**src/rtl/decoder_scan_sequencer.sv**
```systemverilog
// ---------------------------------------------------------------------------
// decoder_scan_sequencer
//
// Upstream select generator for the decoder3x8 stage. It walks the eight
// select codes {I1,I2,I3} (I1 = MSB) and holds each code with EN=1 for
// DWELL_CYCLES clocks. It can scan continuously, make a single sweep of
// eight codes, or step one code at a time from IDLE.
//
// Build option:
//   GRAY_SEQ_EN - when defined, the code advance follows the 3-bit Gray
//                 sequence 000,001,011,010,110,111,101,100. In that case
//                 START_CODE is taken as a position in the sequence. When
//                 undefined, the code advance is a plain binary +/-1.
//
// Parameters:
//   DWELL_CYCLES - clocks each code is held with EN=1 (1..255)
//   START_CODE   - code loaded at reset and on every START
//
// Ports:
//   CLK   in   system clock, rising edge
//   RST   in   synchronous active-high reset
//   START in   begin a scan from START_CODE (level sampled)
//   STOP  in   abort the scan or step and return to IDLE
//   STEP  in   in IDLE, present the current code for one dwell, then advance
//   MODE  in   0 = continuous scan, 1 = one-shot sweep of 8 codes
//   DIR   in   0 = increment, 1 = decrement
//   EN    out  decoder enable (registered)
//   I1    out  select bit 2 (registered)
//   I2    out  select bit 1 (registered)
//   I3    out  select bit 0 (registered)
//   BUSY  out  high in SCAN or STEP_HOLD
//   DONE  out  one-cycle pulse at the end of a one-shot sweep
// ---------------------------------------------------------------------------
module decoder_scan_sequencer #(
    parameter int unsigned DWELL_CYCLES = 4,
    parameter logic [2:0]  START_CODE   = 3'd0
) (
    input  logic CLK,
    input  logic RST,
    input  logic START,
    input  logic STOP,
    input  logic STEP,
    input  logic MODE,
    input  logic DIR,
    output logic EN,
    output logic I1,
    output logic I2,
    output logic I3,
    output logic BUSY,
    output logic DONE
);

    typedef enum logic [1:0] {
        ST_IDLE      = 2'd0,
        ST_SCAN      = 2'd1,
        ST_STEP_HOLD = 2'd2
    } state_t;

    localparam logic [7:0] DWELL_LAST = 8'(DWELL_CYCLES - 1);
    localparam logic [3:0] SWEEP_MAX  = 4'd8;

    function automatic logic [2:0] bin2gray(input logic [2:0] b);
        return b ^ (b >> 1);
    endfunction

    function automatic logic [2:0] gray2bin(input logic [2:0] g);
        logic [2:0] b;
        b[2] = g[2];
        b[1] = b[2] ^ g[1];
        b[0] = b[1] ^ g[0];
        return b;
    endfunction

    // Next select code for one advance in the requested direction.
    function automatic logic [2:0] next_code(input logic [2:0] c, input logic dn);
        logic [2:0] pos;
`ifdef GRAY_SEQ_EN
        // Step the sequence position, then re-encode so only one bit flips.
        pos = gray2bin(c);
        pos = dn ? pos - 3'd1 : pos + 3'd1;
        return bin2gray(pos);
`else
        pos = c;
        return dn ? pos - 3'd1 : pos + 3'd1;
`endif
    endfunction

`ifdef GRAY_SEQ_EN
    localparam logic [2:0] START_SEL = bin2gray(START_CODE);
`else
    localparam logic [2:0] START_SEL = START_CODE;
`endif

    state_t     state_q, state_d;
    logic [2:0] code_q,  code_d;
    logic [7:0] dwell_q, dwell_d;
    logic [3:0] sweep_q, sweep_d;
    logic       en_q,    en_d;
    logic       busy_q,  busy_d;
    logic       done_q,  done_d;

    logic       dwell_end;

    assign dwell_end = (dwell_q == DWELL_LAST);

    always_comb begin
        state_d = state_q;
        code_d  = code_q;
        dwell_d = dwell_q;
        sweep_d = sweep_q;
        en_d    = 1'b0;
        busy_d  = 1'b0;
        done_d  = 1'b0;

        case (state_q)
            ST_IDLE: begin
                if (STOP) begin
                    state_d = ST_IDLE;
                end else if (START) begin
                    state_d = ST_SCAN;
                    code_d  = START_SEL;
                    dwell_d = '0;
                    sweep_d = '0;
                    en_d    = 1'b1;
                    busy_d  = 1'b1;
                end else if (STEP) begin
                    state_d = ST_STEP_HOLD;
                    dwell_d = '0;
                    en_d    = 1'b1;
                    busy_d  = 1'b1;
                end
            end

            ST_SCAN: begin
                en_d   = 1'b1;
                busy_d = 1'b1;
                if (STOP) begin
                    state_d = ST_IDLE;
                    dwell_d = '0;
                    en_d    = 1'b0;
                    busy_d  = 1'b0;
                end else if (dwell_end) begin
                    dwell_d = '0;
                    // Saturate so a late switch to one-shot still ends at once.
                    sweep_d = (sweep_q >= SWEEP_MAX) ? SWEEP_MAX : sweep_q + 4'd1;
                    if (MODE && (sweep_q >= SWEEP_MAX - 4'd1)) begin
                        state_d = ST_IDLE;
                        code_d  = START_SEL;
                        en_d    = 1'b0;
                        busy_d  = 1'b0;
                        done_d  = 1'b1;
                    end else begin
                        code_d = next_code(code_q, DIR);
                    end
                end else begin
                    dwell_d = dwell_q + 8'd1;
                end
            end

            ST_STEP_HOLD: begin
                en_d   = 1'b1;
                busy_d = 1'b1;
                if (STOP) begin
                    state_d = ST_IDLE;
                    dwell_d = '0;
                    en_d    = 1'b0;
                    busy_d  = 1'b0;
                end else if (dwell_end) begin
                    state_d = ST_IDLE;
                    dwell_d = '0;
                    code_d  = next_code(code_q, DIR);
                    en_d    = 1'b0;
                    busy_d  = 1'b0;
                end else begin
                    dwell_d = dwell_q + 8'd1;
                end
            end

            default: begin
                state_d = ST_IDLE;
                dwell_d = '0;
            end
        endcase
    end

    always_ff @(posedge CLK) begin
        if (RST) begin
            state_q <= ST_IDLE;
            code_q  <= START_SEL;
            dwell_q <= '0;
            sweep_q <= '0;
            en_q    <= 1'b0;
            busy_q  <= 1'b0;
            done_q  <= 1'b0;
        end else begin
            state_q <= state_d;
            code_q  <= code_d;
            dwell_q <= dwell_d;
            sweep_q <= sweep_d;
            en_q    <= en_d;
            busy_q  <= busy_d;
            done_q  <= done_d;
        end
    end

    assign EN   = en_q;
    assign I1   = code_q[2];
    assign I2   = code_q[1];
    assign I3   = code_q[0];
    assign BUSY = busy_q;
    assign DONE = done_q;

endmodule

```
**config.mk**
```make
export PLATFORM = ihp-sg13g2
export DESIGN_NAME = decoder_scan_sequencer
export DESIGN_NICKNAME = d
export VERILOG_FILES = /design/src/rtl/decoder_scan_sequencer.sv
export SDC_FILE = /design/constraint.sdc
export NUM_CORES = 1
export LEC_CHECK = 0
export BUFFER_PORTS_ARGS = -buffer_cell sg13g2_buf_4
export CORE_MARGIN = 18
export CORE_UTILIZATION = 46
export CTS_BUF_LIST = sg13g2_buf_4
export DETAILED_ROUTE_END_ITERATION = 12
export GPL_TIMING_DRIVEN = 0
export HOLD_SLACK_MARGIN = 0.02
export PLACE_DENSITY = 0.65
export SYNTH_ARGS = -nofsm -noshare
export SYNTH_HDL_FRONTEND = slang
export SYNTH_SLANG_ARGS = --single-unit
```
**constraint.sdc**
```tcl
create_clock -name CLK -period 1.7 [get_ports CLK]
set_clock_uncertainty 0.15 [all_clocks]
set_input_delay 0 -clock CLK [delete_from_list [all_inputs] [get_ports CLK]]
set_output_delay 0 -clock CLK [all_outputs]
set_load 0.1 [all_outputs]
```
**ihp-sg13g2_excerpts/config.mk**
```make
# From ihp-sg13g2/config.mk (excerpt)
# A value set with ?= is a default, which the design's own settings replace.
export DONT_USE_CELLS += \
sg13g2_lgcp_1 \
sg13g2_sighold \
sg13g2_slgcp_1 \
sg13g2_dfrbp_2
export MIN_ROUTING_LAYER    ?= Metal2
export MAX_ROUTING_LAYER    ?= Metal5
```
**ihp-sg13g2_excerpts/tech.lef**
```lef
# From ihp-sg13g2/lef/sg13g2_tech.lef (excerpt)
LAYER Metal2
  TYPE ROUTING ;
  DIRECTION VERTICAL ;
  PITCH 0.48 ;
  WIDTH 0.20 ;
END Metal2
LAYER Metal3
  TYPE ROUTING ;
  DIRECTION HORIZONTAL ;
  PITCH 0.42 ;
  WIDTH 0.20 ;
END Metal3
LAYER Metal4
  TYPE ROUTING ;
  DIRECTION VERTICAL ;
  PITCH 0.48 ;
  WIDTH 0.20 ;
END Metal4
LAYER Metal5
  TYPE ROUTING ;
  DIRECTION HORIZONTAL ;
  PITCH 0.42 ;
  WIDTH 0.20 ;
END Metal5
# From ihp-sg13g2/lef/sg13g2_stdcell.lef (excerpt)
SITE CoreSite
  CLASS CORE ;
  SIZE 0.48 BY 3.78 ;
END CoreSite
```
**ihp-sg13g2_excerpts/setRC.tcl**
```tcl
# From ihp-sg13g2/setRC.tcl (excerpt)
# kohm/um and pF/um, for estimates until the routed wires are extracted.
set_layer_rc -layer Metal2 -resistance 2.53519E-03 -capacitance 1.69121E-04
set_layer_rc -layer Metal3 -resistance 1.54329E-03 -capacitance 1.82832E-04
set_layer_rc -layer Metal4 -resistance 6.31424E-04 -capacitance 1.66454E-04
set_layer_rc -layer Metal5 -resistance 6.84051E-04 -capacitance 8.57431E-05
set_wire_rc -signal -resistance 2.07259E-03 -capacitance 1.73072E-04
set_wire_rc -clock -resistance 2.48603E-03 -capacitance 1.44812E-04
```
**ihp-sg13g2_excerpts/cells.lib**
```liberty
/* Parts of the Liberty data used for synthesis and timing (excerpt, values as in the source). It
   holds, for a selection of cell families, the type with the most total area after synthesis of run
   1. It also covers part of the worst setup path after synthesis of run 1. Some of that path's arcs
   have their delay table, with only the index points near the path's slews and loads. Of an arc's
   conditions, only those that set its delay on the path are kept. The other tables are samples, cut
   to their first index points. Other cells, attributes and tables are omitted. */
/* ihp-sg13g2/lib/sg13g2_stdcell_typ_1p20V_25C.lib */
library (sg13g2_stdcell_typ_1p20V_25C) {
  delay_model : table_lookup;
  capacitive_load_unit (1,pf);
  leakage_power_unit : "1pW";
  time_unit : "1ns";
  voltage_unit : "1V";
  input_threshold_pct_fall : 50;
  input_threshold_pct_rise : 50;
  nom_temperature : 25;
  nom_voltage : 1.2;
  output_threshold_pct_fall : 50;
  output_threshold_pct_rise : 50;
  slew_lower_threshold_pct_fall : 20;
  slew_lower_threshold_pct_rise : 20;
  slew_upper_threshold_pct_fall : 80;
  slew_upper_threshold_pct_rise : 80;
  operating_conditions (sg13g2_stdcell_typ_1p20V_25C) {
    process : 1;
    temperature : 25;
    voltage : 1.2;
  }
  power_lut_template (POWER_7x7ds1) {
    variable_1 : input_transition_time;
    variable_2 : total_output_net_capacitance;
  }
  lu_table_template (TIMING_DELAY_7x7ds1) {
    variable_1 : input_net_transition;
    variable_2 : total_output_net_capacitance;
  }
  power_lut_template (passive_POWER_7x1ds1) {
    variable_1 : input_transition_time;
  }
  cell (sg13g2_a21oi_1) {
    area : 9.072;
    cell_leakage_power : 114.477;
    pin (Y) {
      direction : "output";
      function : "!((A1*A2)+B1)";
    }
    pin (A1) {
      direction : "input";
      capacitance : 0.00301392;
    }
    pin (A2) {
      direction : "input";
      capacitance : 0.00304949;
    }
    pin (B1) {
      direction : "input";
      capacitance : 0.00287829;
    }
  }
  cell (sg13g2_a22oi_1) {
    area : 10.8486;
    pin (Y) {
      direction : "output";
      function : "!((A1*A2)+(B1*B2))";
      timing () {
        related_pin : "A2";
        timing_sense : negative_unate;
        timing_type : combinational;
        when : "(A1 * B1)";
        cell_fall (TIMING_DELAY_7x7ds1) {
          index_1 ("0.0186, 0.0966");
          index_2 ("0.001, 0.0234");
          values ( \
            "0.0483823, 0.143352", \
            "0.0785711, 0.180684" \
          );
        }
      }
    }
    pin (A1) {
      direction : "input";
      capacitance : 0.00310361;
    }
    pin (A2) {
      direction : "input";
      capacitance : 0.00309569;
    }
    pin (B1) {
      direction : "input";
      capacitance : 0.00303787;
    }
    pin (B2) {
      direction : "input";
      capacitance : 0.00301539;
    }
  }
  cell (sg13g2_dfrbpq_1) {
    area : 48.9888;
    cell_leakage_power : 510.516;
    pin (Q) {
      direction : "output";
      function : "IQ";
      timing () {
        related_pin : "CLK";
        timing_sense : non_unate;
        timing_type : rising_edge;
        cell_rise (TIMING_DELAY_7x7ds1) {
          index_1 ("0.0186, 0.0966, 0.174");
          index_2 ("0.108, 0.18");
          values ( \
            "0.456284, 0.655461", \
            "0.494267, 0.693571", \
            "0.519756, 0.718981" \
          );
        }
      }
    }
    pin (CLK) {
      direction : "input";
      capacitance : 0.00276968;
      internal_power () {
        rise_power (passive_POWER_7x1ds1) {
          index_1 ("0.0186, 0.0966, 0.174");
          values ( \
            "0.0110468, 0.0106605, 0.0106869" \
          );
        }
      }
    }
    pin (D) {
      direction : "input";
      capacitance : 0.00141962;
    }
    pin (RESET_B) {
      direction : "input";
      capacitance : 0.00508666;
    }
    ff (IQ,IQN) {
      clear : "RESET_B'";
      clocked_on : "CLK";
      next_state : "D";
    }
  }
  cell (sg13g2_nand2_1) {
    area : 7.2576;
    cell_leakage_power : 81.2456;
    pin (Y) {
      direction : "output";
      function : "!(A*B)";
    }
    pin (A) {
      direction : "input";
      capacitance : 0.00288593;
    }
    pin (B) {
      direction : "input";
      capacitance : 0.00297812;
    }
  }
  cell (sg13g2_nand3b_1) {
    area : 12.7008;
    pin (Y) {
      direction : "output";
      function : "!(!A_N*B*C)";
      timing () {
        related_pin : "C";
        timing_sense : negative_unate;
        timing_type : combinational;
        cell_fall (TIMING_DELAY_7x7ds1) {
          index_1 ("0.0186, 0.0966, 0.174, 0.3294");
          index_2 ("0.001, 0.0234, 0.039");
          values ( \
            "0.0602347, 0.196311, 0.289526", \
            "0.0852217, 0.226951, 0.320666", \
            "0.10193, 0.253028, 0.347963", \
            "0.125252, 0.297875, 0.3982" \
          );
        }
      }
    }
    pin (A_N) {
      direction : "input";
      capacitance : 0.00222256;
    }
    pin (B) {
      direction : "input";
      capacitance : 0.00297309;
    }
    pin (C) {
      direction : "input";
      capacitance : 0.00298984;
    }
  }
  cell (sg13g2_nor2_1) {
    area : 7.2576;
    cell_leakage_power : 82.9235;
    pin (Y) {
      direction : "output";
      function : "!(A+B)";
      internal_power () {
        related_pin : "B";
        rise_power (POWER_7x7ds1) {
          index_1 ("0.0186, 0.0966");
          index_2 ("0.001, 0.0234");
          values ( \
            "0.00214703, 0.00254861", \
            "0.00206685, 0.00230515" \
          );
        }
      }
    }
    pin (A) {
      direction : "input";
      capacitance : 0.00304068;
    }
    pin (B) {
      direction : "input";
      capacitance : 0.00291906;
    }
  }
  cell (sg13g2_nor2b_1) {
    area : 9.072;
    pin (Y) {
      direction : "output";
      function : "!(A+!B_N)";
      timing () {
        related_pin : "B_N";
        timing_sense : positive_unate;
        timing_type : combinational;
        cell_rise (TIMING_DELAY_7x7ds1) {
          index_1 ("0.3294, 0.6408");
          index_2 ("0.001, 0.0234");
          values ( \
            "0.15766, 0.290193", \
            "0.199678, 0.335331" \
          );
        }
      }
    }
    pin (A) {
      direction : "input";
      capacitance : 0.00292348;
    }
    pin (B_N) {
      direction : "input";
      capacitance : 0.00226593;
    }
  }
  cell (sg13g2_nor3_1) {
    area : 9.072;
    pin (Y) {
      direction : "output";
      function : "!(A+B+C)";
      timing () {
        related_pin : "C";
        timing_sense : negative_unate;
        timing_type : combinational;
        cell_rise (TIMING_DELAY_7x7ds1) {
          index_1 ("0.0966, 0.174");
          index_2 ("0.001, 0.0234, 0.039");
          values ( \
            "0.079928, 0.28532, 0.42247", \
            "0.0963977, 0.315647, 0.452484" \
          );
        }
      }
    }
    pin (A) {
      direction : "input";
      capacitance : 0.00301098;
    }
    pin (B) {
      direction : "input";
      capacitance : 0.00302226;
    }
    pin (C) {
      direction : "input";
      capacitance : 0.00289876;
    }
  }
  cell (sg13g2_o21ai_1) {
    area : 9.072;
    pin (Y) {
      direction : "output";
      function : "!((A1+A2)*B1)";
      timing () {
        related_pin : "B1";
        timing_sense : negative_unate;
        timing_type : combinational;
        when : "(!A1 * A2)";
        cell_rise (TIMING_DELAY_7x7ds1) {
          index_1 ("0.0186, 0.0966, 0.174");
          index_2 ("0.001, 0.0234, 0.039");
          values ( \
            "0.0262113, 0.103863, 0.156151", \
            "0.049992, 0.147256, 0.200681", \
            "0.0625123, 0.18345, 0.241251" \
          );
        }
      }
    }
    pin (A1) {
      direction : "input";
      capacitance : 0.00337155;
    }
    pin (A2) {
      direction : "input";
      capacitance : 0.0033406;
    }
    pin (B1) {
      direction : "input";
      capacitance : 0.00320963;
    }
  }
}
```
### Word level (Yosys, flattened, before mapping)

Cells that the tools add are included.

* $add $sub $neg: 4
* reductions and logical operators: 10
* eq/ne operators: 14
* bitwise logic cells: 2
* order comparisons: 2
* mux-type cells: 40

Operators by type and width (count)
* 8-bit 2-to-1 mux: 5
* 3-bit 2-to-1 mux: 8
* 4-bit 2-to-1 mux: 5
* 2-bit 2-to-1 mux: 8
* 8-bit case mux with 2 select lines: 1
* 2-bit inequality test (second input constant): 6
* 3-bit inequality test (second input constant): 4
* 1-bit 2-to-1 mux: 9
* 3-bit case mux with 3 select lines: 1
* 8-bit by 1-bit adder with 8-bit output (second input constant): 1
* 8-bit by 2-bit equality test with 1-bit output (second input constant): 1
* 4-bit case mux with 2 select lines: 1
* 7-bit AND reduction: 1
* 2-bit case mux with 3 select lines: 1
* 5-bit AND reduction: 1
* 4-bit by 1-bit adder with 4-bit output (second input constant): 1
* 4-bit by 3-bit >= comparator with 1-bit output (second input constant): 1
* 4-bit >= comparator (second input constant): 1
* 4-bit inequality test (second input constant): 1
* 4-bit AND reduction: 1
* 4-bit OR reduction: 1
* 3-bit by 1-bit adder with 3-bit output (second input constant): 1
* 1-bit case mux with 3 select lines: 1
* 3-bit nonzero test: 1
* 9 further kinds: 10

* bits of input ports: 7
* bits in registers: 19
* output and inout bits: 6

### Depth between registers and ports, before layout

Gate-level depths: netlist of run 1.

* depth in word-level cells: 6
* mapped depth: 6

### Worst setup path before layout of run 1

Ideal clock, no wire load.

* path kind: register -> register
* start: register code_q[0]
* end: register code_q[2]
* data required time: 1.421 ns
* arrival time: 0.992 ns
* setup slack: 0.428 ns
* path buffers: 0
* cell stages (with the launch flop): 6
* cell sequence: dfrbpq_1 -> nor2b_1 -> a22oi_1 -> nor3_1 -> nand3b_1 -> o21ai_1

* cells in the longest elaborated chain, start to end: 6
* elaborated cells on any way between the ends: 9

Ends and longest elaborated chain
* start, declared: line 95 `logic [2:0] code_q, code_d;`
* start signal, assigned: line 197 `code_q <= code_d;`
* 3-bit by 1-bit adder with 3-bit output / 3-bit by 1-bit subtractor with 3-bit output (equally long branches): line 84 `return dn ? pos - 3'd1 : pos + 3'd1;`
* 3-bit 2-to-1 mux (*): line 84
* 3-bit 2-to-1 mux: line 146 `if (MODE && (sweep_q >= SWEEP_MAX - 4'd1)) begin`
* 3-bit 2-to-1 mux: line 142 `end else if (dwell_end) begin`
* 3-bit 2-to-1 mux: line 137 `if (STOP) begin`
* 3-bit case mux with 3 select lines (*): line 115 `case (state_q)`

Every way passes the cells marked *; elsewhere a longest branch is shown, timed or not. The select of a mux whose other input is x is not followed.
A chain may end at the register's enable or synchronous reset.

### Worst setup path in the final report of run 1

* start: register state_q[0]
* end: register done_q, in the netlist DONE

* cells in the longest elaborated chain, start to end: 3

Ends and longest elaborated chain
* start, declared: line 94 `state_t state_q, state_d;`
* start signal, assigned: line 196 `state_q <= state_d;`
* 2-bit by 1-bit equality test with 1-bit output: line 115
* 1-bit NOT (no line)
* 4-bit OR reduction (no line)
* end signal, assigned: line 202 `done_q <= done_d;`
* end, declared: line 100 `logic done_q, done_d;`

Every way passes these cells.

### Cells and area after synthesis of run 1, for the excerpt's cell types

Instances and area
* dfrbpq_1: count 19, total area 930.8 µm²
* nor2_1: count 16, total area 116.1 µm²
* a21oi_1: count 12, total area 108.9 µm²
* nand2_1: count 14, total area 101.6 µm²
* o21ai_1: count 11, total area 99.8 µm²
* nor3_1: count 6, total area 54.4 µm²
* nand3b_1: count 3, total area 38.1 µm²
* nor2b_1: count 4, total area 36.3 µm²
* a22oi_1: count 1, total area 10.8 µm²
* types not in the excerpt (21): count 50, total area 538.9 µm²
* all cells: count 136, total area 2035.7 µm²

### Slew, load and delay along the worst setup path after synthesis of run 1

Ideal clock, no wire load.

* path kind: register -> register
* launch clock arrival: 0.0000 ns

Arc by arc
* dfrbpq_1: timing arc CLK -> Q, transitions rise -> rise, slew at the input 0.0000 ns, load capacitance 0.1168 pF, cell delay 0.4715 ns
* nor2b_1: timing arc B_N -> Y, transitions rise -> rise, slew at the input 0.4776 ns, load capacitance 0.0032 pF, cell delay 0.1905 ns
* a22oi_1: timing arc A2 -> Y, transitions rise -> fall, slew at the input 0.0524 ns, load capacitance 0.0058 pF, cell delay 0.0826 ns
* nor3_1: timing arc C -> Y, transitions fall -> rise, slew at the input 0.1306 ns, load capacitance 0.0031 pF, cell delay 0.1071 ns
* nand3b_1: timing arc C -> Y, transitions rise -> fall, slew at the input 0.1035 ns, load capacitance 0.0031 pF, cell delay 0.1002 ns
* o21ai_1: timing arc B1 -> Y, transitions fall -> rise, slew at the input 0.0602 ns, load capacitance 0.0014 pF, cell delay 0.0405 ns

* arrival time: 0.9924 ns
* data required time: 1.4206 ns
* setup slack: 0.4282 ns

==> metrics.json, run 1 <==
{
  "clock_latency_ns": 0.19,
  "design.portCount": 13,
  "post_drt_via_cell_ratio": 5.66,
  "max_slew.worst_pin.slew_ns": 0.354,
  "taps": 0,
  "dp.final_hpwl_microns": 2630,
  "drc_errors": 0,
  "grt_overflow_total": 0,
  "synth.area.top_cells": "dfrbpq_1, nor2_1, a21oi_1, nand2_1, o21ai_1",
  "p_leak_nw": 119,
  "floorplan.initialDensity_pct": 47.8,
  "worst_path_arrival_ns": 1.46,
  "drt_pre_antenna_iters": 4,
  "die_w_microns": 103,
  "timing_hold_violations_final": 0,
  "antenna_cells": 0,
  "slew_violations": 0,
  "avgSynthCellArea_sq_um": 15.0,
  "worstPathRequired_ns": 1.62,
  "cts.repair.resized": 0,
  "max_clock_freq_ghz": 0.650,
  "ys_dominant_reg_cell": "dfrbpq_1",
  "via_count": 1030,
  "sequentialPowerShare_pct": 67.0,
  "routedWlPerCell_microns": 18.3,
  "cpPeakStageDelay_ns": 0.40,
  "clk_root_buffer_cell": "buf_4",
  "die_area_sq_um": 10500,
  "ys.warnings.count": 1,
  "synthTopCellsByCount": "dfrbpq_1, nor2_1, nand2_1, a21oi_1, o21ai_1",
  "worstPathMaxFanout": 8,
  "slew_headroom_pct": 85.9,
  "portBuffers": 12,
  "die_height_microns": 103,
  "post-route-min-period_ns": 1.54,
  "number_of_clock_buffers_inserted_by_tritoncts": 5,
  "core.rowCount": 17,
  "grt_first_pass_wirelength_microns": 5620,
  "cp_num_buf_inv": 3,
  "via_count_of_the_first_global_routing_pass": 1026,
  "cap_viol_max_count": 0,
  "layout.nets": 190,
  "synthToLayoutAreaGrowth_pct": 25.0,
  "gp_congestion": 0.472,
  "report.final.setup_viol": 0,
  "yosys.area.top_type": "dfrbpq_1",
  "synthesis.area_sq_um": 2040,
  "ir_drop_uv": 2260,
  "drtAntennaViolNets": 0,
  "unrepaired_setup_endpoints_after_global_routing": "no",
  "route.final.wire_length_microns": 3320,
  "synth_top_cell_area_share_pct": 45.7,
  "timing.critical_path.max_delay_family": "buffers and inverters",
  "synth.yosys.seq_area_share_pct": 45.7,
  "cts.repair_timing.setup_buffer_count": 0,
  "endpoint_kind": "flip-flop",
  "cts_tree": "done",
  "status": "finished, final reports clean",
  "post_route_cells_drive_above_1_share_pct": 12.1,
  "synth.most_common_cell": "dfrbpq_1",
  "grt.total_usage_pct": 4.92,
  "worst_setup_hold_path_clk_slew_ns": 0.04,
  "power.internal_uw": 757,
  "design_power_total_uw": 918,
  "timing.critical_path.from_type": "flip-flop",
  "yosys.cell_types.count": 30,
  "power.combinational.fraction_pct": 10.3,
  "fraction_of_power_spent_switching_nets_pct": 17.5,
  "synthCells": 136,
  "min-delay-path-class": "input port to flip-flop",
  "fanout_violations": 0,
  "timing.setup.critical_path_class": "flip-flop to flip-flop",
  "clkPwrFrac_pct": 22.7,
  "fillCellCount": 233,
  "drt_iter0_markers": 71,
  "synth-seq-cells": 19,
  "clock_sink_count": 19,
  "power.density_nw_per_um2": 361,
  "timing.critical_path.cells": "buf_2 -> buf_1 -> nor2b_1 -> nand2_1 -> nor4_1 -> dlygate4sd3_1",
  "number_of_antenna_violations_at_the_first_check_in_global_routing": 0,
  "net-switching-power_uw": 161,
  "critPathSlowestCell": "dlygate4sd3_1",
  "timing.setup.tns_ns": 0,
  "htreeDepth": 2,
  "post-route-period-util_pct": 90.5,
  "core_area_sq_um": 4260,
  "clockBufferDepth": 2,
  "grt_max_degree": 9
}
-- layout make-up --
| type | instances | area [sq um] | share of cell area (%) |
|---|---|---|---|
| clock buffer | 5 | 72.6 | 2.85 |
| timing repair buffer | 22 | 301 | 11.8 |
| buffer | 5 | 39.9 | 1.57 |
| multi-input combinational | 106 | 1030 | 40.5 |
| inverter | 5 | 27.2 | 1.07 |
| clock inverter | 1 | 5.44 | 0.214 |
| sequential | 19 | 931 | 36.6 |
| tie | 19 | 138 | 5.42 |
-- power by group through the flow --
stage	Combinational [mW]	Sequential (mW)	Clock [mW]
finish	0.0946	0.615	0.209
global route	0.105	0.615	0.234
CTS	0.0940	0.615	0.215
detailed placement	0.0869	0.622	0
global placement	0.0840	0.622	0
floorplan	0.0486	0.633	0
-- layer usage --
metal	vias to the layer above	GRT usage [%]	part of all wire (%)	routed length, microns
Metal2	426	13.1	52	1720
Metal1	562	-	-	-
Metal5	-	0	0	0
Metal3	42	7.09	43	1420
Metal4	0	0.326	5.6	186
-- path summary, 6_finish.rpt --
path,cells past startpoint,slack (ns),start,to
setup / recovery,6,0.16,state_q[0],DONE
hold / removal,6,0.10,MODE,state_q[1]
setup reg to reg,6,0.16,state_q[0],DONE
hold reg to reg,2,0.18,code_q[2],code_q[2]
-- placed cells by master, fill, tap and decap left out, types with 6 or more instances in the layout --
master,netlist,final
dfrbpq_1,19,19
tiehi,1,19
buf_4,0,17
nor2_1,16,16
nand2_1,14,14
a21oi_1,12,12
o21ai_1,11,11
buf_1,3,7
inv_1,5,6
nor3_1,6,6
nor4_1,6,6
dlygate4sd3_1,0,6
-- registers in the layout, summed over array words and instances (netlist names) --
| signal | count |
|---|---|
| dwell_q | 8 |
| sweep_q | 4 |
| code_q | 3 |
| state_q | 2 |
| BUSY | 1 |
| DONE | 1 |
-- tightest hold or removal path: stages --
cell     delay (ns)
buf_4          0.06
inv_1          0.04
nand2_1        0.05
a21oi_1        0.10
o21ai_1        0.10
a21oi_1        0.05
-- through the flow --
stage	area, sq um	std cells	util [%]	setup slack [ns]	hold slack, ns
floorplan	2170	154	-	0.428	-0.0886
global route	2550	182	59.8	0.0271	0.149
global placement	2340	166	55.0	0.370	0.00970
detailed placement	2370	170	55.7	0.340	0.0138
CTS	2550	182	59.8	0.164	0.0935
finish	2550	182	59.8	0.161	0.102
-- logic make-up after synthesis --
group           after synthesis  share of synthesized area [%]
simple gates                 73                           33.3
xor+xnor                      6                           4.28
mux                           1                          0.891
other cells                   1                          0.357
flops                        19                           45.7
buf+inv                      10                           3.30
compound gates               26                           12.1
-- repair_timing --
action,4_1_cts,5_1_grt
hold buffers,6,0
endpoints found under the hold margin,9,0
endpoints found under the setup margin,0,0
Power figures use the tool's default switching activity.
==> run 2: changes to the inputs <==
--- a/config.mk
+++ b/config.mk
@@ -12,7 +12,7 @@
 export DETAILED_ROUTE_END_ITERATION = 12
 export GPL_TIMING_DRIVEN = 0
 export HOLD_SLACK_MARGIN = 0.02
-export PLACE_DENSITY = 0.65
+export PLACE_DENSITY = 0.72
 export SYNTH_ARGS = -nofsm -noshare
 export SYNTH_HDL_FRONTEND = slang
 export SYNTH_SLANG_ARGS = --single-unit
==> run 2 against run 1 <==
  * Largest power group unchanged
  * Clock-buffer cell count stayed put
  * Sequential share of layout area is 0.052 points lower
  * Worst setup slack worse by 0.027 ns
  * Global-route usage decreased by 0.14 points
  * Largest cell class unchanged
  * First-iteration DRC count is 13% lower
  * Utilization up 0.085 points
  * Maximum frequency down 1.7%
==> metrics.json, run 2 (synthesized netlist as in run 1, its figures left out) <==
{
  "floorplan.initialDensity": {"value": 47.8, "unit": "%", "change": "unchanged"},
  "slew_headroom": {"value": 86.1, "unit": "%", "change": "+0.26 points"},
  "largest_registers": "dwell_q (8), sweep_q (4), code_q (3)",
  "power.internal": {"value": 758, "unit": "uW", "change": "about the same"},
  "cp_num_buf_inv": {"value": 1, "change": "-2"},
  "detailroute.wirelength.metal4": {"value": 153, "unit": "microns", "change": "-18%"},
  "post_drt_via_cell_ratio": {"value": 5.74, "change": "+1.5%"},
  "power.combinational.fraction": {"value": 10.4, "unit": "%", "change": "about the same"},
  "post-route-min-period": {"value": 1.57, "unit": "ns", "change": "+0.0274 ns"},
  "core.rowCount": {"value": 17, "change": "unchanged"},
  "die_w": {"value": 103, "unit": "microns", "change": "unchanged"},
  "synthToLayoutAreaGrowth_pct": 25.2,
  "largest_register_ffs": {"value": 8, "change": "unchanged"},
  "clkPwrFrac": {"value": 22.3, "unit": "%", "change": "-0.4 points"},
  "via_count_of_the_first_global_routing_pass": {"value": 999, "change": "-2.6%"},
  "timing.setup.critical_path_class": "flip-flop to flip-flop",
  "drt_pre_antenna_iters": {"value": 6, "change": "+2"},
  "unrepaired_setup_endpoints_after_global_routing": "no",
  "cap_viol_max_count": {"value": 0, "change": "unchanged"},
  "fraction_of_power_spent_switching_nets": {"value": 17.1, "unit": "%", "change": "-0.42 points"},
  "die_height": {"value": 103, "unit": "microns", "change": "unchanged"},
  "worst_setup_hold_path_clk_slew": {"value": 0.04, "unit": "ns", "change": "about the same"},
  "drc_errors": {"value": 0, "change": "unchanged"},
  "finalCoreUtilization": {"value": 59.9, "unit": "%", "change": "+0.085 points"},
  "htreeDepth": {"value": 2, "change": "unchanged"},
  "cts_tree": "done",
  "via_count": {"value": 1045, "change": "+1.5%"},
  "route.final.wire_length": {"value": 3320, "unit": "microns", "change": "about the same"},
  "grt_overflow_total": {"value": 0, "change": "unchanged"},
  "layout.nets": {"value": 190, "change": "unchanged"},
  "number_of_clock_buffers_inserted_by_tritoncts": {"value": 5, "change": "unchanged"},
  "final_cell_mix": "dfrbpq_1, tiehi, buf_4",
  "drtAntennaViolNets": {"value": 0, "change": "unchanged"},
  "post_route_cells_drive_above_1_share": {"value": 12.6, "unit": "%", "change": "+0.55 points"},
  "timing.critical_path.max_delay_family": "simple AND/OR/NAND/NOR gates",
  "report.final.setup_viol": {"value": 0, "change": "unchanged"},
  "worstPathMaxFanout": {"value": 6, "change": "-2"},
  "setup_slack_of_the_most_critical_reg_to_reg_path": {"value": 0.13, "unit": "ns", "change": "-0.03 ns"},
  "taps": {"value": 0, "change": "unchanged"},
  "metal3_length": {"value": 1360, "unit": "microns", "change": "-3.9%"},
  "clk_root_buffer_cell": "buf_4",
  "die_area": {"value": 10500, "unit": "sq um", "change": "unchanged"},
  "critPathSlowestCell": "dlygate4sd3_1",
  "worst_path_arrival": {"value": 1.48, "unit": "ns", "change": "+0.02 ns"},
  "timing.critical_path.from_type": "flip-flop",
  "drt_iter0_markers": {"value": 62, "change": "-13%"},
  "ir_drop": {"value": 3450, "unit": "uV", "change": "+53%"},
  "sequentialPowerShare": {"value": 67.3, "unit": "%", "change": "+0.3 points"},
  "number_of_antenna_violations_at_the_first_check_in_global_routing": {"value": 0, "change": "unchanged"},
  "cts.repair_timing.setup_buffer_count": {"value": 0, "change": "unchanged"},
  "post-route-period-util": {"value": 92.1, "unit": "%", "change": "+1.6 points"},
  "grt_first_pass_wirelength": {"value": 5540, "unit": "microns", "change": "-1.5%"},
  "largest_register": "dwell_q",
  "min-delay-path-class": "input port to flip-flop",
  "grt_max_degree": {"value": 9, "change": "unchanged"},
  "timing.setup.tns": {"value": 0, "unit": "ns", "change": "unchanged"},
  "clock_latency": {"value": 0.19, "unit": "ns", "change": "about the same"},
  "detailed_routing_wirelength_on_metal2": {"value": 1810, "unit": "microns", "change": "+5.2%"},
  "routedWlPerCell": {"value": 18.3, "unit": "microns", "change": "about the same"},
  "grt.total_usage": {"value": 4.78, "unit": "%", "change": "-0.14 points"},
  "timing.critical_path.cells": "or4_1 -> nor4_2 -> nand2_1 -> nor4_1 -> dlygate4sd3_1",
  "slew_violations": {"value": 0, "change": "unchanged"},
  "worstPathRequired": {"value": 1.62, "unit": "ns", "change": "about the same"},
  "max_slew.worst_pin.slew": {"value": 0.348, "unit": "ns", "change": "-0.00646 ns"},
  "dp.final_hpwl": {"value": 2570, "unit": "microns", "change": "-2.1%"},
  "fanout_violations": {"value": 0, "change": "unchanged"},
  "gp_congestion": {"value": 0.478, "change": "+1.4%"},
  "antenna_cells": {"value": 0, "change": "unchanged"},
  "clockBufferDepth": {"value": 2, "change": "unchanged"},
  "power.density": {"value": 359, "unit": "nW/um^2", "change": "-0.59%"},
  "clock_sink_count": {"value": 19, "change": "unchanged"},
  "core_area": {"value": 4260, "unit": "sq um", "change": "unchanged"},
  "portBuffers": {"value": 12, "change": "unchanged"},
  "timing_hold_violations_final": {"value": 0, "change": "unchanged"},
  "status": "finished, final reports clean",
  "p_leak": {"value": 117, "unit": "nW", "change": "-1.3%"},
  "design.portCount": {"value": 13, "change": "unchanged"},
  "endpoint_kind": "flip-flop",
  "net-switching-power": {"value": 156, "unit": "uW", "change": "-2.8%"},
  "cpPeakStageDelay": {"value": 0.41, "unit": "ns", "change": "about the same"},
  "max_clock_freq": {"value": 0.638, "unit": "GHz", "change": "-1.7%"}
}
==> run 2: cell types whose count changed in the layout (fill, tap and decap cells not counted) <==
cell / delta
nor2b_1: -1
nor2b_2: +1
==> run 2: what timing repair did <==
| item | 4_1_cts | 5_1_grt |
|---|---|---|
| hold endpoints to repair | 7 | 0 |
| gates resized for setup | 0 | 1 |
| setup endpoints to repair | 0 | 1 |
| hold buffers | 6 | 0 |
==> run 2: power groups by stage <==
stage / registers (mW) / clock network, mW / logic, mW
floorplan: 0.633 / 0 / 0.0486
global placement: 0.622 / 0 / 0.0837
detailed placement: 0.622 / 0 / 0.0867
CTS: 0.615 / 0.214 / 0.0940
global route: 0.615 / 0.231 / 0.103
finish: 0.615 / 0.204 / 0.0950
==> run 2: layer usage <==
layer	vias up	track usage (%)	part of all wire (%)
Metal1	559	-	-
Metal2	462	13.6	54
Metal3	24	6.44	41
Metal4	0	0.140	4.6
Metal5	-	0	0
==> run 2: cell type report <==
type,instances,area [sq um]
buffer,5,39.9
clock buffer,5,72.6
clock inverter,1,5.44
fill,238,1710
inverter,5,27.2
multi-input combinational,106,1030
sequential,19,931
tie,19,138
timing repair buffer,22,301
==> run 2: through the flow <==
| step | std cells | hold WS [ns] | power (mW) | area, sq um | setup WS (ns) |
|---|---|---|---|---|---|
| 2_1_floorplan | 154 | -0.0886 | 0.682 | 2170 | 0.428 |
| 3_3_place_gp | 166 | 0.00778 | 0.705 | 2340 | 0.379 |
| 3_5_place_dp | 170 | 0.00781 | 0.709 | 2370 | 0.320 |
| 4_1_cts | 182 | 0.0937 | 0.922 | 2550 | 0.180 |
| 5_1_grt | 182 | 0.122 | 0.949 | 2550 | 0.0346 |
| 6_report | 182 | 0.102 | 0.914 | 2550 | 0.134 |
==> run 2: path summary, 6_finish.rpt <==
check                to  depth (start not counted)  startpoint
min          state_q[1]                          6        MODE
max reg2reg        DONE                          5  dwell_q[3]
min reg2reg   code_q[2]                          2   code_q[2]
max                DONE                          5  dwell_q[3]
==> run 2: tightest hold or removal path: cells and delay by family <==
family	cells	cell delay [ns]
buf+inv	2	0.10
compound gates	3	0.26
simple gates	1	0.05
==> run 3: changes to the inputs <==
--- a/config.mk
+++ b/config.mk
@@ -13,6 +13,7 @@
 export GPL_TIMING_DRIVEN = 0
 export HOLD_SLACK_MARGIN = 0.02
 export PLACE_DENSITY = 0.72
+export SETUP_SLACK_MARGIN = 0.3
 export SYNTH_ARGS = -nofsm -noshare
 export SYNTH_HDL_FRONTEND = slang
 export SYNTH_SLANG_ARGS = --single-unit
==> run 3 against run 2 <==
  * Wire length grew 3.1%
  * Via count grew 1.5%
  * Non-clock buffer count grew 7
  * Die area is the same
  * Clock power is essentially flat
  * Global-route usage is essentially flat
  * Worst setup slack gained 0.20 ns
  * Power grew 0.76%
  * Cell count grew 3.8%
  * Cell area grew 2.9%
  * Critical path type unchanged
  * Highest routed layer unchanged
==> metrics.json, run 3 (synthesized netlist as in run 1, its figures left out) <==
{
  "route.final.wire_length": {"value": 3430, "unit": "microns", "change": "+3.1%"},
  "status": "finished, final reports clean",
  "grt.total_usage": {"value": 4.74, "unit": "%", "change": "-0.040 points"},
  "post-route-min-period": {"value": 1.36, "unit": "ns", "change": "-0.205 ns"},
  "portBuffers": {"value": 12, "change": "unchanged"},
  "critPathSlowestCell": "dfrbpq_1",
  "p_leak": {"value": 114, "unit": "nW", "change": "-2.5%"},
  "fanout_violations": {"value": 0, "change": "unchanged"},
  "die_height": {"value": 103, "unit": "microns", "change": "unchanged"},
  "design_power_total": {"value": 921, "unit": "uW", "change": "+0.76%"},
  "via_count_of_the_first_global_routing_pass": {"value": 988, "change": "-1.1%"},
  "core_area": {"value": 4260, "unit": "sq um", "change": "unchanged"},
  "finalNonFillerCells": {"value": 189, "change": "+3.8%"},
  "number_of_clock_buffers_inserted_by_tritoncts": {"value": 5, "change": "unchanged"},
  "cts_tree": "done",
  "grt_first_pass_wirelength": {"value": 5490, "unit": "microns", "change": "-0.78%"},
  "slew_violations": {"value": 0, "change": "unchanged"},
  "drc_errors": {"value": 0, "change": "unchanged"},
  "synthToLayoutAreaGrowth_pct": 28.9,
  "number_of_antenna_violations_at_the_first_check_in_global_routing": {"value": 0, "change": "unchanged"},
  "floorplan.initialDensity": {"value": 47.8, "unit": "%", "change": "unchanged"},
  "clkPwrFrac": {"value": 22.2, "unit": "%", "change": "about the same"},
  "routedWlPerCell": {"value": 18.1, "unit": "microns", "change": "-0.72%"},
  "largest_register_ffs": {"value": 8, "change": "unchanged"},
  "unrepaired_setup_endpoints_after_global_routing": "yes",
  "fraction_of_power_spent_switching_nets": {"value": 17.2, "unit": "%", "change": "+0.14 points"},
  "timing.critical_path.cells": "or4_1 -> nor4_2 -> a221oi_1 -> buf_2 -> nand3b_1 -> o21ai_1",
  "endpoint_kind": "flip-flop",
  "design.portCount": {"value": 13, "change": "unchanged"},
  "placed_instances": {"value": 170, "change": "unchanged"},
  "dp.final_hpwl": {"value": 2570, "unit": "microns", "change": "unchanged"},
  "via_count": {"value": 1061, "change": "+1.5%"},
  "post_drt_via_cell_ratio": {"value": 5.61, "change": "-2.2%"},
  "power.density": {"value": 351, "unit": "nW/um^2", "change": "-2.1%"},
  "largest_registers": "dwell_q (8), sweep_q (4), code_q (3)",
  "slew_headroom": {"value": 88.3, "unit": "%", "change": "+2.1 points"},
  "layout.nets": {"value": 197, "change": "+3.7%"},
  "net-switching-power": {"value": 159, "unit": "uW", "change": "+1.6%"},
  "finalWorstSetupSlack": {"value": 0.338, "unit": "ns", "change": "+0.205 ns"},
  "timing_hold_violations_final": {"value": 0, "change": "unchanged"},
  "sequentialPowerShare": {"value": 66.8, "unit": "%", "change": "-0.5 points"},
  "largest_register": "dwell_q",
  "dp_worst_slack": {"value": 0.320, "unit": "ns", "change": "unchanged"},
  "report.final.setup_viol": {"value": 0, "change": "unchanged"},
  "detailed_routing_wirelength_on_metal2": {"value": 1950, "unit": "microns", "change": "+7.7%"},
  "worstPathRequired": {"value": 1.61, "unit": "ns", "change": "about the same"},
  "timing.setup.critical_path_class": "flip-flop to flip-flop",
  "drtAntennaViolNets": {"value": 0, "change": "unchanged"},
  "gp_congestion": {"value": 0.478, "change": "unchanged"},
  "max_slew.worst_pin.slew": {"value": 0.294, "unit": "ns", "change": "-0.0538 ns"},
  "final_cell_mix": "tiehi, buf_4, dfrbpq_1, nor2_1, nand2_1",
  "drt_pre_antenna_iters": {"value": 4, "change": "-2"},
  "core.rowCount": {"value": 17, "change": "unchanged"},
  "worstPathMaxFanout": {"value": 6, "change": "unchanged"},
  "htreeDepth": {"value": 2, "change": "unchanged"},
  "clock_sink_count": {"value": 19, "change": "unchanged"},
  "cpPeakStageDelay": {"value": 0.23, "unit": "ns", "change": "-0.18 ns"},
  "power.combinational.fraction": {"value": 10.9, "unit": "%", "change": "+0.5 points"},
  "die_area": {"value": 10500, "unit": "sq um", "change": "unchanged"},
  "grt_max_degree": {"value": 9, "change": "unchanged"},
  "worst_setup_hold_path_clk_slew": {"value": 0.04, "unit": "ns", "change": "about the same"},
  "clk_root_buffer_cell": "buf_4",
  "timing.setup.tns": {"value": 0, "unit": "ns", "change": "unchanged"},
  "die_w": {"value": 103, "unit": "microns", "change": "unchanged"},
  "timing.critical_path.from_type": "flip-flop",
  "ir_drop": {"value": 2490, "unit": "uV", "change": "-28%"},
  "clock_latency": {"value": 0.19, "unit": "ns", "change": "about the same"},
  "metal3_length": {"value": 1360, "unit": "microns", "change": "-0.37%"},
  "detailroute.wirelength.metal4": {"value": 122, "unit": "microns", "change": "-20%"},
  "post_route_cells_drive_above_1_share": {"value": 16.4, "unit": "%", "change": "+3.8 points"},
  "final_common_cell": "tiehi",
  "min-delay-path-class": "input port to flip-flop",
  "post-route-period-util": {"value": 80.1, "unit": "%", "change": "-12 points"},
  "clockBufferDepth": {"value": 2, "change": "unchanged"},
  "taps": {"value": 0, "change": "unchanged"},
  "max_clock_freq": {"value": 0.734, "unit": "GHz", "change": "+15%"},
  "worst_path_arrival": {"value": 1.27, "unit": "ns", "change": "-0.21 ns"},
  "antenna_cells": {"value": 0, "change": "unchanged"},
  "cap_viol_max_count": {"value": 0, "change": "unchanged"},
  "power.internal": {"value": 762, "unit": "uW", "change": "+0.59%"},
  "grt_overflow_total": {"value": 0, "change": "unchanged"},
  "drt_iter0_markers": {"value": 68, "change": "+9.7%"}
}
run 3: cell count changes in the layout (fill, tap and decap cells not counted), sizes merged:
cell,before,now
buf,26,33
run 3: per-stage QoR:
step	hold WS, ns	util, %	area, sq um
2_1_floorplan	-0.0886	-	2170
3_5_place_dp	0.00781	55.7	2370
3_3_place_gp	0.00778	55.0	2340
5_1_grt	0.111	61.6	2620
4_1_cts	0.118	59.8	2550
6_report	0.0940	61.6	2620
run 3: final cells by class:
cell class                 count  area [sq um]
tie                           19           138
fill                         232          1630
clock inverter                 1          5.44
buffer                         5          39.9
inverter                       5          27.2
sequential                    19           936
clock buffer                   5          72.6
timing repair buffer          29           359
multi-input combinational    106          1050
run 3: routing by layer:
layer   GRT usage [%]  share of wire, %  up-vias
Metal5              0                 0        -
Metal4              0               3.6        0
Metal3           6.41                40       23
Metal2           13.6                57      465
Metal1              -                 -      573
run 3: worst paths after layout:
kind                                  from         end  slack [ns]  cells after the start
worst max-delay path            dwell_q[3]   code_q[1]        0.34                      6
worst min-delay path                  STOP  dwell_q[6]        0.09                      5
worst min register to register   code_q[2]   code_q[2]        0.17                      2
worst max register to register  dwell_q[3]   code_q[1]        0.34                      6
run 3: critical path: cells and delay by family (launching register included):
family	cells	cell delay (ns)
AND/OR/NAND/NOR	3	0.53
flip-flops	1	0.23
AO/OA/AOI/OAI	2	0.21
buffers and inverters	1	0.12
run 3: power by group through the flow:
stage | combinational (mW) | clock [mW] | sequential [mW]
6_report | 0.101 | 0.205 | 0.615
5_1_grt | 0.109 | 0.231 | 0.615
4_1_cts | 0.0954 | 0.214 | 0.615
3_5_place_dp | 0.0867 | 0 | 0.622
3_3_place_gp | 0.0837 | 0 | 0.622
2_1_floorplan | 0.0486 | 0 | 0.633
run 3: what timing repair did:
item                                   in CTS  in global routing
resized for setup                           0                  7
setup endpoints to repair                   0                  9
setup buffers                               0                  7
hold buffers                                6                  0
endpoints found under the hold margin       7                  0
